[config.mk]
export PLATFORM = ihp-sg13g2
export DESIGN_NAME = aha_reset_req_sequencer_flat
export DESIGN_NICKNAME = d
export VERILOG_FILES = /design/src/rtl/aha_reset_req_sequencer_if.sv /design/src/rtl/aha_reset_req_sequencer.sv /design/src/flat_wrapper.sv
export SDC_FILE = /design/constraint.sdc
export NUM_CORES = 1
export LEC_CHECK = 0
export ABC_CLOCK_PERIOD_IN_PS = 1500
export BUFFER_PORTS_ARGS = -buffer_cell sg13g2_buf_2
export CAP_MARGIN = 20
export CORE_MARGIN = 24
export CORE_UTILIZATION = 55
export CTS_CLUSTER_SIZE = 5
export DETAILED_ROUTE_END_ITERATION = 8
export MAX_ROUTING_LAYER = Metal4
export PLACE_DENSITY_LB_ADDON = 0.05
export SYNTH_ARGS = -nofsm -noshare
export SYNTH_HDL_FRONTEND = slang
export SYNTH_SLANG_ARGS = --single-unit
[constraint.sdc]
create_clock -name CLK -period 1.5 [get_ports CLK]
set_clock_uncertainty 0.2 [all_clocks]
set_input_delay 0.3 -clock CLK [delete_from_list [all_inputs] [get_ports CLK]]
set_output_delay 0.3 -clock CLK [all_outputs]
set_load 0.1 [all_outputs]
[src/rtl/aha_reset_req_sequencer_if.sv]
// Command and reset-controller signal bundle for aha_reset_req_sequencer.
// master = platform/environment side, slave = the sequencer.
interface aha_reset_req_sequencer_if #(
  parameter int NUM_DOMAINS = 13
);
  localparam int IDX_W = $clog2(NUM_DOMAINS);

  logic                   CMD_VALID;
  logic                   CMD_READY;
  logic [NUM_DOMAINS-1:0] CMD_MASK;
  logic [NUM_DOMAINS-1:0] REQ;
  logic [NUM_DOMAINS-1:0] ACK;
  logic                   BUSY;
  logic                   DONE;
  logic [NUM_DOMAINS-1:0] ERR_MASK;
  logic [IDX_W-1:0]       CUR_IDX;

  modport master (
    output CMD_VALID, CMD_MASK, ACK,
    input  CMD_READY, REQ, BUSY, DONE, ERR_MASK, CUR_IDX
  );

  modport slave (
    input  CMD_VALID, CMD_MASK, ACK,
    output CMD_READY, REQ, BUSY, DONE, ERR_MASK, CUR_IDX
  );
endinterface

[src/rtl/aha_reset_req_sequencer.sv]
// Per-domain reset REQ/ACK sequencer, one 4-phase handshake at a time in ascending order; AHA_RESET_SEQ_TIMEOUT_EN enables per-phase timeouts.
// Latency: ACK seen 2 cycles after arrival, DONE 2 cycles after an empty command; backpressure: CMD_READY low from accept until after DONE.
module aha_reset_req_sequencer #(
  parameter int NUM_DOMAINS    = 13,
  parameter int TIMEOUT_CYCLES = 256
) (
  input logic                         CLK,
  input logic                         RESET,
  aha_reset_req_sequencer_if.slave    bus
);

  localparam int IDX_W = $clog2(NUM_DOMAINS);

  typedef enum logic [2:0] {
    IDLE   = 3'd0,
    SCAN   = 3'd1,
    REQ_HI = 3'd2,
    REQ_LO = 3'd3,
    FIN    = 3'd4
  } state_t;

  state_t                 state;
  logic [NUM_DOMAINS-1:0] pending;
  logic [NUM_DOMAINS-1:0] sel_oh;
  logic [NUM_DOMAINS-1:0] req_r;
  logic                   busy_r;
  logic                   done_r;
  logic                   cmd_ready_r;
  logic [IDX_W-1:0]       cur_idx_r;

  logic [NUM_DOMAINS-1:0] ack_meta;
  logic [NUM_DOMAINS-1:0] ack_s;
  logic [NUM_DOMAINS-1:0] low_oh;
  logic [IDX_W-1:0]       low_idx;
  logic                   ack_hit;

  // ACK comes from other clock domains; only ack_s may reach the FSM.
  always_ff @(posedge CLK) begin
    if (RESET) begin
      ack_meta <= '0;
      ack_s    <= '0;
    end else begin
      ack_meta <= bus.ACK;
      ack_s    <= ack_meta;
    end
  end

  // Two's-complement trick isolates the lowest pending domain.
  assign low_oh  = pending & (~pending + NUM_DOMAINS'(1));
  assign ack_hit = |(ack_s & sel_oh);

  always_comb begin
    low_idx = '0;
    for (int i = NUM_DOMAINS - 1; i >= 0; i--) begin
      if (pending[i]) low_idx = IDX_W'(i);
    end
  end

`ifdef AHA_RESET_SEQ_TIMEOUT_EN
  localparam logic [15:0] TIMEOUT_LAST = 16'(TIMEOUT_CYCLES - 1);

  logic [15:0]            timer;
  logic [NUM_DOMAINS-1:0] err_mask_r;
  logic                   timeout;

  assign timeout      = (timer == TIMEOUT_LAST);
  assign bus.ERR_MASK = err_mask_r;
`else
  logic [15:0] unused_timeout_cfg;

  assign unused_timeout_cfg = 16'(TIMEOUT_CYCLES);
  assign bus.ERR_MASK       = '0;
`endif

  always_ff @(posedge CLK) begin
    if (RESET) begin
      state       <= IDLE;
      pending     <= '0;
      sel_oh      <= '0;
      req_r       <= '0;
      busy_r      <= 1'b0;
      done_r      <= 1'b0;
      cmd_ready_r <= 1'b0;
      cur_idx_r   <= '0;
`ifdef AHA_RESET_SEQ_TIMEOUT_EN
      timer       <= '0;
      err_mask_r  <= '0;
`endif
    end else begin
      done_r <= 1'b0;
      case (state)
        IDLE: begin
          cmd_ready_r <= 1'b1;
          if (bus.CMD_VALID && cmd_ready_r) begin
            pending     <= bus.CMD_MASK;
            busy_r      <= 1'b1;
            cmd_ready_r <= 1'b0;
            state       <= SCAN;
`ifdef AHA_RESET_SEQ_TIMEOUT_EN
            err_mask_r  <= '0;
`endif
          end
        end

        SCAN: begin
          if (pending == '0) begin
            done_r <= 1'b1;
            state  <= FIN;
          end else begin
            cur_idx_r <= low_idx;
            sel_oh    <= low_oh;
            req_r     <= low_oh;
            state     <= REQ_HI;
`ifdef AHA_RESET_SEQ_TIMEOUT_EN
            timer     <= '0;
`endif
          end
        end

        // ACK is tested before timeout so a same-cycle ACK records no error.
        REQ_HI: begin
          if (ack_hit) begin
            req_r <= '0;
            state <= REQ_LO;
`ifdef AHA_RESET_SEQ_TIMEOUT_EN
            timer <= '0;
          end else if (timeout) begin
            err_mask_r <= err_mask_r | sel_oh;
            req_r      <= '0;
            timer      <= '0;
            state      <= REQ_LO;
          end else if (timer != 16'hFFFF) begin
            timer <= timer + 16'd1;
`endif
          end
        end

        REQ_LO: begin
          if (!ack_hit) begin
            pending <= pending & ~sel_oh;
            state   <= SCAN;
`ifdef AHA_RESET_SEQ_TIMEOUT_EN
          end else if (timeout) begin
            err_mask_r <= err_mask_r | sel_oh;
            pending    <= pending & ~sel_oh;
            state      <= SCAN;
          end else if (timer != 16'hFFFF) begin
            timer <= timer + 16'd1;
`endif
          end
        end

        FIN: begin
          busy_r      <= 1'b0;
          cmd_ready_r <= 1'b1;
          state       <= IDLE;
        end

        default: state <= IDLE;
      endcase
    end
  end

  assign bus.CMD_READY = cmd_ready_r;
  assign bus.REQ       = req_r;
  assign bus.BUSY      = busy_r;
  assign bus.DONE      = done_r;
  assign bus.CUR_IDX   = cur_idx_r;

endmodule
[src/flat_wrapper.sv]
// flat-port wrapper written by rule: the top's interface ports become plain ports
module aha_reset_req_sequencer_flat 
#(
  parameter int NUM_DOMAINS    = 13,
  parameter int TIMEOUT_CYCLES = 256
)
  (CLK, RESET, bus_CMD_VALID, bus_CMD_MASK, bus_ACK, bus_CMD_READY, bus_REQ, bus_BUSY, bus_DONE, bus_ERR_MASK, bus_CUR_IDX);
  aha_reset_req_sequencer_if #(.NUM_DOMAINS(NUM_DOMAINS)) bus_i ();
  input logic CLK;
  input logic RESET;
  input wire logic [$bits(bus_i.CMD_VALID)-1:0] bus_CMD_VALID;
  input wire logic [$bits(bus_i.CMD_MASK)-1:0] bus_CMD_MASK;
  input wire logic [$bits(bus_i.ACK)-1:0] bus_ACK;
  output wire logic [$bits(bus_i.CMD_READY)-1:0] bus_CMD_READY;
  output wire logic [$bits(bus_i.REQ)-1:0] bus_REQ;
  output wire logic [$bits(bus_i.BUSY)-1:0] bus_BUSY;
  output wire logic [$bits(bus_i.DONE)-1:0] bus_DONE;
  output wire logic [$bits(bus_i.ERR_MASK)-1:0] bus_ERR_MASK;
  output wire logic [$bits(bus_i.CUR_IDX)-1:0] bus_CUR_IDX;
  assign bus_i.CMD_VALID = bus_CMD_VALID;
  assign bus_i.CMD_MASK = bus_CMD_MASK;
  assign bus_i.ACK = bus_ACK;
  assign bus_CMD_READY = bus_i.CMD_READY;
  assign bus_REQ = bus_i.REQ;
  assign bus_BUSY = bus_i.BUSY;
  assign bus_DONE = bus_i.DONE;
  assign bus_ERR_MASK = bus_i.ERR_MASK;
  assign bus_CUR_IDX = bus_i.CUR_IDX;
  aha_reset_req_sequencer #(.NUM_DOMAINS(NUM_DOMAINS), .TIMEOUT_CYCLES(TIMEOUT_CYCLES)) u_core (.CLK(CLK), .RESET(RESET), .bus(bus_i));
endmodule
==> results of run 1 <==
[what timing repair did]
| action | CTS | global route |
|---|---|---|
| hold endpoints to repair | 27 | 0 |
| pin swaps | 1 | 2 |
| gates cloned | 0 | 0 |
| endpoints found under the setup margin | 5 | 13 |
| hold buffers | 27 | 0 |
| setup buffers | 1 | 4 |
| resized for setup | 0 | 3 |
[cells in the mapped netlist]
| cell type | instances |
|---|---|
| nand3b_1 | 5 |
| or2_1 | 6 |
| a22oi_1 | 9 |
| and2_1 | 1 |
| nor2_2 | 2 |
| nand4_1 | 3 |
| tiehi | 1 |
| dfrbpq_1 | 75 |
| and4_2 | 1 |
| nand2b_1 | 5 |
| buf_2 | 2 |
| a21o_1 | 7 |
| and3_2 | 1 |
| inv_1 | 10 |
| nand3_1 | 9 |
| o21ai_1 | 22 |
| a221oi_1 | 14 |
| tielo | 1 |
| buf_1 | 25 |
| or3_1 | 1 |
| buf_8 | 2 |
| nor2b_1 | 28 |
| nand2b_2 | 1 |
| nor3_1 | 4 |
| and4_1 | 1 |
| or2_2 | 1 |
| nor3_2 | 3 |
| a21oi_2 | 1 |
| a21oi_1 | 24 |
| nor4_2 | 3 |
| nor2_1 | 18 |
| nand2_1 | 36 |
[metrics by stage]
step | cells | TNS, ns | power [uW] | cell area (sq um) | hold WS, ns
2_1_floorplan | 408 | 0 | 3127 | 6623 | 0.04636
3_3_place_gp | 467 | 0 | 3215 | 7127 | 0.04762
3_5_place_dp | 467 | 0 | 3222 | 7127 | 0.04803
4_1_cts | 517 | 0 | 4589 | 7994 | 0.05623
5_1_grt | 521 | -0.008425 | 4736 | 8031 | 0.06411
6_report | 521 | 0 | 4582 | 8031 | 0.05665
[cells by family after synthesis]
family          after synthesis  synth area share (%)
compound gates               77                 13.70
buf+inv                      39                 5.021
flops                        75                 61.26
other cells                   2                0.2420
simple gates                129                 19.78
[sequential cells by signal (all words and copies together) (netlist names)]
signal,flops
u_core.ack_meta,13
u_core.ack_s,13
u_core.bus.BUSY,1
u_core.bus.CMD_READY,1
u_core.bus.CUR_IDX,4
u_core.bus.DONE,1
u_core.bus.REQ,13
u_core.pending,13
u_core.sel_oh,13
u_core.state,3
[report_power, final]
part / switching [uW] / internal (uW)
clock network: 510 / 812
logic: 287 / 164
registers: 23.5 / 2790
total: 820 / 3760
[area by class of cell]
class	instances	area [sq um]
sequential	75	3676
multi-input combinational	206	2012
clock buffer	17	391.9
tie	88	638.7
clock inverter	5	27.22
timing repair buffer	120	1230
fill	441	2206
inverter	10	54.43
[routing by layer]
layer / global-route usage [%] / share of wire, %
Metal4: 0.1734 / 4.0
Metal5: - / 0
Metal2: 18.75 / 55
Metal3: 11.00 / 41
[worst paths after layout]
path	startpoint	to	slack [ns]	depth (start not counted)
worst max register to register	u_core.pending[4]	u_core.bus.REQ[7]	0.08	6
worst min register to register	u_core.ack_meta[3]	u_core.ack_s[3]	0.06	1
worst min-delay path	u_core.ack_meta[3]	u_core.ack_s[3]	0.06	1
worst max-delay path	u_core.pending[4]	u_core.bus.REQ[7]	0.08	6
[placed cells by master (no fill, tap or decap), types with 14 or more instances in the layout]
cell type      netlist  layout
a21oi_1             24      24
a221oi_1            14      14
buf_1               25      41
buf_2                2      50
buf_8                2      17
dfrbpq_1            75      74
dlygate4sd3_1        0      27
inv_1               10      15
nand2_1             36      36
nor2_1              18      17
nor2b_1             28      28
o21ai_1             22      22
tiehi                1      75
[critical path, stage by stage, from the launching register on]
cell	delay, ns
dfrbpq_1	0.19
nor4_2	0.20
and4_2	0.25
nand2b_2	0.13
buf_1	0.13
nand3b_1	0.10
a21oi_1	0.09
==> results.md, run 1 <==
* Number of global-route vias before repair at 2,897
* Post-route ant nets at 0
* Worst Tran Pin Value at 0.2356 ns
* Tapcells at 0
* Root buf cell: buf_4
* Max-Cap Viols at 0
* 1st-iter DRT viols at 171
* Die Wd at 152.4 um
* Syn avg cell area at between 15 and 20 sq um
* Worst hold-check path type: reg -> reg
* Crit start category: flip-flop
* Pwr per Cell Area at 570.6 nW/um^2
* Clk sinks at 75
* CTS Buf Count at 17
* CP arrival at approximately 1.4 ns
* Rel. slew slack at 90.61%
* Core area at 10,240 sq um
* Tot GR Track Use at 10.07%
* DR WL Metal4 at ~470 um
* WP data required at 1.50 ns
* Register area share after synthesis at 61.26%
* Minimum clock period at 1.421 ns
* Detailed Route WL at about 12 mm
* Dpl hpwl at roughly 9.1 mm
* Gr ovfl total at 0
* Synth Cell Area at 5998 sq um
* Maximum vdd drop at approximately 0.0056 V
* Crit path kind: reg -> reg
* Pre-antenna DRT Iters at 4
* Count of input and output buffers at 48
* Die Footprint at 23,230 sq um
* Pins Over Slew Limit at 0
* Initial Utilization at approximately 60%
* Post-DR vias/cell at 5.330
* Global-route wire length before repair at 19.05 mm
* Fin worst setup slack at between 0.07 and 0.08 ns
* H-tree depth at 4
* RSZ-0062 raised after global routing: yes
* Critical Path End Type: flip-flop
* DRC at 0
* Nets@finish at 547
* Synth area leaders: dfrbpq_1 (61%), nand2_1 (4.4%), nor2b_1 (4.2%)
* Cell Rows at 26
* #FFs+latches synth at 75
* GPL Wtd Cong at 0.6232
* Yosys warning count at 1
* Cell accounting for the most synthesized area: dfrbpq_1
* Final Hold Violating Endpoints at 0
* Max Clock Freq at 704.0 MHz
* Setup violators final at 0
* Distinct cells, synth at 32
* Area Overhead vs Synth at 33.88%
* Status: finished with violations
* CTS clk-pin slew, worst paths at 0.03 ns
* Share of layout cells above drive strength 1 at 16.12%
* Max-fanout violation count at 1
* Synth Instances at 322
* Initial antenna violation count at 0
* Pleak at 0.1880 uW
* CTS max path bufs at 2
* Synth top area share at 61.26%
* Metal2 wire length at 6.521 mm
* Placement Setup Slack at roughly 0.0046 ns
* Failing checks: fanout limit
* CP max FO at 5
* Via count at 2,777
* Antenna Cells at 0
* Routed length per instance at ~23 um
* Largest net degree at the start of global routing at 17
* Final Util at 78.45%
* Clock tree from TritonCTS: built
* Fin crit share at 94.70%
* Worst skew pair latency at 0.33 ns
* Metal3 WL at 4.928 mm
* IO Pins at 62
* Die H at 152.4 um
No activity file was read; power rests on OpenSTA's default activity.
==> run 2, diff against run 1 <==
--- a/config.mk
+++ b/config.mk
@@ -8,8 +8,8 @@
 export ABC_CLOCK_PERIOD_IN_PS = 1500
 export BUFFER_PORTS_ARGS = -buffer_cell sg13g2_buf_2
 export CAP_MARGIN = 20
-export CORE_MARGIN = 24
-export CORE_UTILIZATION = 55
+export CORE_UTILIZATION = 57
+export CTS_BUF_LIST = sg13g2_buf_4 sg13g2_buf_8
 export CTS_CLUSTER_SIZE = 5
 export DETAILED_ROUTE_END_ITERATION = 8
 export MAX_ROUTING_LAYER = Metal4
==> results.md, run 2 (synthesis results as in run 1) <==
* Status: finished with violations (unchanged)
* Failing checks: fanout limit (unchanged)
* R2R depth at 6 (unchanged)
* CTS clk-pin slew, worst paths at 0.03 ns (about the same)
* Worst Tran Pin Value at 0.2208 ns (was 0.2356 ns)
* CP max FO at 7 (was 5)
* Setup violators final at 0 (unchanged)
* DR WL Metal4 at 600 um (was 472 um)
* Crit-path cells: nor4_2, and4_2, nand2b_2, buf_4, nand3b_1, a21oi_1 (was nor4_2, and4_2, nand2b_2, buf_1, nand3b_1, a21oi_1)
* Core area at 10,050 sq um (was 10,240 sq um)
* Gr ovfl total at 0 (unchanged)
* 1st-iter DRT viols at 189 (was 171)
* Rel. slew slack at 91.19% (was 90.61%)
* Via count at 2,788 (was 2,777)
* Max Clock Freq at 688.0 MHz (was 704.0 MHz)
* Placement Setup Slack at 0.01379 ns (was 0.004648 ns)
* Gr busiest metal: Metal2 (unchanged)
* Worst hold-check path type: reg -> reg (unchanged)
* Metal3 WL at 4.708 mm (was 4.928 mm)
* Minimum clock period at 1.454 ns (was 1.421 ns)
* CTS Buf Count at 17 (unchanged)
* Fin crit share at 96.90% (was 94.70%)
* DRC at 0 (unchanged)
* Antenna Cells at 0 (unchanged)
* Tapcells at 0 (unchanged)
* Hold path depth at 1 (unchanged)
* Pins Over Slew Limit at 0 (unchanged)
* Largest net degree at the start of global routing at 17 (unchanged)
* Total power at 4582 uW (about the same)
* Max-Cap Viols at 0 (unchanged)
* Pre-antenna DRT Iters at 4 (unchanged)
* Die Footprint at 18,930 sq um (was 23,230 sq um)
* Initial Utilization at 59.70% (was 58.60%)
* Share of layout cells above drive strength 1 at 16.44% (was 16.12%)
* Crit start category: flip-flop (unchanged)
* Nets@finish at 549 (was 547)
* Global-route wire length before repair at 18.50 mm (was 19.05 mm)
* Post-route ant nets at 0 (unchanged)
* Clock tree from TritonCTS: built (unchanged)
* Die Wd at 137.6 um (was 152.4 um)
* Max-fanout violation count at 1 (unchanged)
* Cell Rows at 26 (unchanged)
* Final Hold Violating Endpoints at 0 (unchanged)
* Crit path largest cell delay at 0.25 ns (about the same)
* Area Overhead vs Synth at 34.27% (was 33.88%)
* Die H at 137.6 um (was 152.4 um)
* Fin worst setup slack at 0.04643 ns (was 0.07948 ns)
* CP bufs+invs at 1 (unchanged)
* R2R setup slack at 0.05 ns (was 0.08 ns)
* Crit path kind: reg -> reg (unchanged)
* Tot GR Track Use at 12.18% (was 10.07%)
* Area after DPL at 7149 sq um (was 7127 sq um)
* WP data required at 1.50 ns (about the same)
* Maximum vdd drop at 0.01787 V (was 0.005598 V)
* Metal2 wire length at 6.407 mm (was 6.521 mm)
* CTS max path bufs at 2 (unchanged)
* Reg2reg start: u_core.pending[9] (was u_core.pending[4])
* Design Area, Final at 8054 sq um (was 8031 sq um)
* CP arrival at 1.45 ns (was 1.42 ns)
* Root buf cell: buf_4 (unchanged)
* Metal3 Resource Use GR at 12.34% (was 11.00%)
* FILL cells at 395 (was 441)
* Pwr per Cell Area at 568.9 nW/um^2 (was 570.6 nW/um^2)
* Most frequent cells in the layout: dfrbpq_1 (75), tiehi (75), buf_2 (52), buf_1 (40), nand2_1 (36) (was tiehi (75), dfrbpq_1 (74), buf_2 (50), buf_1 (41), nand2_1 (36))
* Clk sinks at 75 (unchanged)
* Critical Path End Type: flip-flop (unchanged)
* Count of input and output buffers at 48 (unchanged)
* IO Pins at 62 (unchanged)
* Pleak at 0.1812 uW (was 0.1880 uW)
* Crit Reg-Reg Endpoint: u_core.bus.REQ[2] (was u_core.bus.REQ[7])
* Delay-heaviest family, CP: simple AND/OR/NAND/NOR gates (unchanged)
* GPL Wtd Cong at 0.6437 (was 0.6232)
* Post-DR vias/cell at 5.331 (was 5.330)
* Worst skew pair latency at 0.33 ns (about the same)
* Routing usage on Metal2 at 24.13% (was 18.75%)
* Initial antenna violation count at 0 (unchanged)
* Final Util at 80.16% (was 78.45%)
* H-tree depth at 4 (unchanged)
* Dpl hpwl at 8.943 mm (was 9.102 mm)
* Metal4 Resource Use GR at 0% (was 0.1734%)
* Hold Path Origin: u_core.ack_meta[6] (was u_core.ack_meta[3])
* Hold EP: u_core.ack_s[6] (was u_core.ack_s[3])
* Number of global-route vias before repair at 2,838 (was 2,897)
* Worst path slowest cell: and4_2 (unchanged)
* Detailed Route WL at 11.72 mm (was 11.92 mm)
* Routed length per instance at 22.40 um (was 22.88 um)
## run 2: per-layer routing
| metal | part of all wire [%] | vias up |
|---|---|---|
| Metal2 | 55 | 1209 |
| Metal3 | 40 | 97 |
| Metal5 | 0 | - |
| Metal1 | - | 1482 |
| Metal4 | 5.1 | 0 |
## run 2: layout make-up
type	count	area, sq um	area share (%)
clock inverter	5	27.22	0.3379
timing repair buffer	122	1256	15.59
multi-input combinational	206	2012	24.98
sequential	75	3674	45.62
tie	88	638.7	7.930
inverter	10	54.43	0.6758
clock buffer	17	391.9	4.866
## run 2: worst max path at each step
stage / cells past startpoint / endpoint / from / slack [ns]
after global routing: 6 / u_core.bus.REQ[11] / u_core.pending[8] / -0.003
after global placement: 6 / u_core.pending[6] / u_core.state[0] / 0.07
final: 6 / u_core.bus.REQ[2] / u_core.pending[9] / 0.05
after CTS: 6 / u_core.bus.REQ[11] / u_core.pending[5] / 0.0008
after detailed placement: 6 / u_core.bus.REQ[11] / u_core.pending[5] / 0.01
after floorplan: 6 / u_core.pending[10] / u_core.bus.CMD_READY / 0.04
## run 2: what timing repair did
item / 4_1_cts / 5_1_grt
endpoints found under the hold margin: 27 / 0
hold buffers: 27 / 0
setup endpoints to repair: 0 / 30
gates resized for setup: 0 / 4
setup buffers: 0 / 5
## run 2: per-stage QoR
step / hold slack (ns) / instances / setup TNS, ns
after CTS: 0.05648 / 518 / 0
final: 0.05603 / 523 / 0
after global routing: 0.06273 / 523 / -0.002560
after global placement: 0.04772 / 469 / 0
after floorplan: 0.04636 / 408 / 0
after detailed placement: 0.04776 / 469 / 0
## run 2: power by group
group	switching, uW	internal, uW
clock	505	812
sequential	23.3	2790
combinational	288	166
==> run 3, diff against run 2 <==
--- a/config.mk
+++ b/config.mk
@@ -5,13 +5,15 @@
 export SDC_FILE = /design/constraint.sdc
 export NUM_CORES = 1
 export LEC_CHECK = 0
-export ABC_CLOCK_PERIOD_IN_PS = 1500
+export ABC_AREA = 1
+export ABC_CLOCK_PERIOD_IN_PS = 1800
 export BUFFER_PORTS_ARGS = -buffer_cell sg13g2_buf_2
 export CAP_MARGIN = 20
-export CORE_UTILIZATION = 57
+export CORE_UTILIZATION = 62
 export CTS_BUF_LIST = sg13g2_buf_4 sg13g2_buf_8
 export CTS_CLUSTER_SIZE = 5
 export DETAILED_ROUTE_END_ITERATION = 8
+export HOLD_SLACK_MARGIN = 0.05
 export MAX_ROUTING_LAYER = Metal4
 export PLACE_DENSITY_LB_ADDON = 0.05
 export SYNTH_ARGS = -nofsm -noshare
==> constraint.sdc (replaced) <==
create_clock -name CLK -period 1.8 [get_ports CLK]
set_clock_uncertainty 0.2 [all_clocks]
set_input_delay 0.36 -clock CLK [delete_from_list [all_inputs] [get_ports CLK]]
set_output_delay 0.36 -clock CLK [all_outputs]
set_load 0.1 [all_outputs]
==> results.md, run 3 <==
* Status: finished with violations (unchanged)
* Failing checks: fanout limit (unchanged)
* Fin crit share at 87.98% (was 96.90%)
* TNS Setup at 0 ns (unchanged)
* Count of input and output buffers at 48 (unchanged)
* Share of layout cells above drive strength 1 at 14.64% (was 16.44%)
* GPL Wtd Cong at 0.6721 (was 0.6437)
* Synth area leaders: dfrbpq_1 (57%), nand2_1 (8.0%), nor2b_1 (5.7%) (was dfrbpq_1 (61%), nand2_1 (4.4%), nor2b_1 (4.2%))
* Post-cts sizing count at 0 (unchanged)
* #FFs+latches synth at 75 (unchanged)
* Maximum vdd drop at 0.006569 V (was 0.01787 V)
* Final Util at 80.59% (was 80.16%)
* Multi-input logic area at 2279 sq um (was 2012 sq um)
* DRC at 0 (unchanged)
* Register area share after synthesis at 57.28% (was 61.26%)
* Pre-antenna DRT Iters at 4 (unchanged)
* Dpl hpwl at 9.315 mm (was 8.943 mm)
* Max-Cap Viols at 0 (unchanged)
* Core area at 9954 sq um (was 10,050 sq um)
* Die Footprint at 18,690 sq um (was 18,930 sq um)
* Die H at 136.7 um (was 137.6 um)
* Cell Rows at 26 (unchanged)
* Distinct cells, synth at 27 (was 32)
* Die Wd at 136.7 um (was 137.6 um)
* Metal3 WL at 4.754 mm (was 4.708 mm)
* Routed length per instance at 22.36 um (was 22.40 um)
* Pins Over Slew Limit at 0 (unchanged)
* Antenna Cells at 0 (unchanged)
* Clock tree from TritonCTS: built (unchanged)
* Crit-path cells: inv_1, nor3_2, buf_1, buf_1, o21ai_1, o21ai_1, nand4_1, nand2_1, nor2b_1 (was nor4_2, and4_2, nand2b_2, buf_4, nand3b_1, a21oi_1)
* Post-DR vias/cell at 5.409 (was 5.331)
* Worst skew pair latency at 0.33 ns (about the same)
* Largest net degree at the start of global routing at 17 (unchanged)
* Top post-synthesis cells by count: dfrbpq_1 (75), nand2_1 (71), nor2b_1 (40) (was dfrbpq_1 (75), nand2_1 (36), nor2b_1 (28))
* Initial antenna violation count at 0 (unchanged)
* Detailed Route WL at 12.52 mm (was 11.72 mm)
* Worst hold-check path type: reg -> reg (unchanged)
* H-tree depth at 4 (unchanged)
* Minimum clock period at 1.584 ns (was 1.454 ns)
* Most used DFF post-synth: dfrbpq_1 (unchanged)
* Yosys warning count at 1 (unchanged)
* Post-route ant nets at 0 (unchanged)
* Syn avg cell area at 16.28 sq um (was 18.63 sq um)
* Via count at 3,029 (was 2,788)
* CP max FO at 8 (was 7)
* Global-route wire length before repair at 19.97 mm (was 18.50 mm)
* Area Overhead vs Synth at 25.06% (was 34.27%)
* Metal2 wire length at 6.902 mm (was 6.407 mm)
* Synth Instances at 394 (was 322)
* IO Pins at 62 (unchanged)
* Clk sinks at 75 (unchanged)
* CTS Buf Count at 17 (unchanged)
* Max Clock Freq at 631.5 MHz (was 688.0 MHz)
* Most common cell in the netlist: dfrbpq_1 (unchanged)
* Tot GR Track Use at 13.67% (was 12.18%)
* Pleak at 0.1688 uW (was 0.1812 uW)
* Root buf cell: buf_4 (unchanged)
* CP arrival at 1.59 ns (was 1.45 ns)
* WP data required at 1.81 ns (was 1.50 ns)
* 1st-iter DRT viols at 241 (was 189)
* Crit path kind: reg -> reg (unchanged)
* Max-fanout violation count at 1 (unchanged)
* RSZ-0062 raised after global routing: no
* CTS max path bufs at 2 (unchanged)
* CTS clk-pin slew, worst paths at 0.03 ns (about the same)
* Seq. cell area at 3674 sq um (unchanged)
* FILL cells at 415 (was 395)
* Tapcells at 0 (unchanged)
* Worst Tran Pin Value at 0.2874 ns (was 0.2208 ns)
* Number of global-route vias before repair at 3,032 (was 2,838)
* Synth Cell Area at 6414 sq um (was 5998 sq um)
* Pwr per Cell Area at 668.6 nW/um^2 (was 568.9 nW/um^2)
* Rel. slew slack at 88.54% (was 91.19%)
* Worst path slowest cell: nor3_2 (was and4_2)
* Crit path largest cell delay at 0.24 ns (was 0.25 ns)
* DR WL Metal4 at 866 um (was 600 um)
* Final Hold Violating Endpoints at 0 (unchanged)
* Crit start category: flip-flop (unchanged)
* Critical Path End Type: flip-flop (unchanged)
* Top routing layer used: Metal4 (unchanged)
* Most frequent cells in the layout: dfrbpq_1 (75), tiehi (75), nand2_1 (71), buf_2 (50), nor2b_1 (40) (was dfrbpq_1 (75), tiehi (75), buf_2 (52), buf_1 (40), nand2_1 (36))
* Nets@finish at 586 (was 549)
* Synth top area share at 57.28% (was 61.26%)
* Cell accounting for the most synthesized area: dfrbpq_1 (unchanged)
* Gr ovfl total at 0 (unchanged)
* Setup violators final at 0 (unchanged)
* Initial Utilization at 64.44% (was 59.70%)
[run 3: cell families after synthesis]
group	after synthesis	share of synthesized area [%]
buffers and inverters	58	6.959
AOI/OAI and AO/OA	65	9.222
DFF	75	57.28
other	2	0.2263
and+or+nand+nor	194	26.31
[run 3: metal layers]
| metal | GRT usage, % | up-vias |
|---|---|---|
| Metal4 | 0.4816 | 0 |
| Metal1 | - | 1590 |
| Metal3 | 13.13 | 131 |
| Metal5 | - | - |
| Metal2 | 27.58 | 1308 |
[run 3: worst max-delay path: cells and delay by family, from the launching register on]
| kind | cells | cell delay, ns |
|---|---|---|
| AO/OA/AOI/OAI | 2 | 0.13 |
| buffers and inverters | 3 | 0.44 |
| flip-flops | 1 | 0.21 |
| AND/OR/NAND/NOR | 4 | 0.48 |
[run 3: layout make-up]
class | count | share of cell area (%)
Timing Repair Buffer | 91 | 10.83
Clock buffer | 17 | 4.886
Sequential cell | 75 | 45.80
Tie cell | 88 | 7.962
Multi-Input combinational cell | 259 | 28.41
Clock inverter | 5 | 0.3393
Inverter | 25 | 1.764
[run 3: power by group]
part	internal [uW]	switching [uW]	total (uW)
Combinational	526	1060	1580
Sequential	2570	94.6	2670
Clock	676	437	1110
[run 3: path summary, 6_finish.rpt]
check | startpoint | end | slack, ns | cells past startpoint
max | u_core.state[1] | u_core.pending[0] | 0.22 | 9
min | u_core.ack_meta[6] | u_core.ack_s[6] | 0.06 | 1
max reg2reg | u_core.state[1] | u_core.pending[0] | 0.22 | 9
min reg2reg | u_core.ack_meta[6] | u_core.ack_s[6] | 0.06 | 1
[run 3: what timing repair did]
item / CTS / global route
hold buffers: 13 / 0
hold endpoints to repair: 13 / 0
setup buffers: 0 / 0
[run 3: per-stage QoR]
step           instances  total power [uW]  hold slack, ns  area [sq um]  setup WS, ns
5_1_grt              560              5631         0.06650          8021       0.04315
4_1_cts              560              5358         0.05862          8021        0.2238
6_report             560              5363         0.05713          8021        0.2164
3_3_place_gp         525              4175         0.04757          7390        0.2735
3_5_place_dp         525              4219         0.05036          7390        0.2482
2_1_floorplan        480              3943         0.04636          7038        0.3589
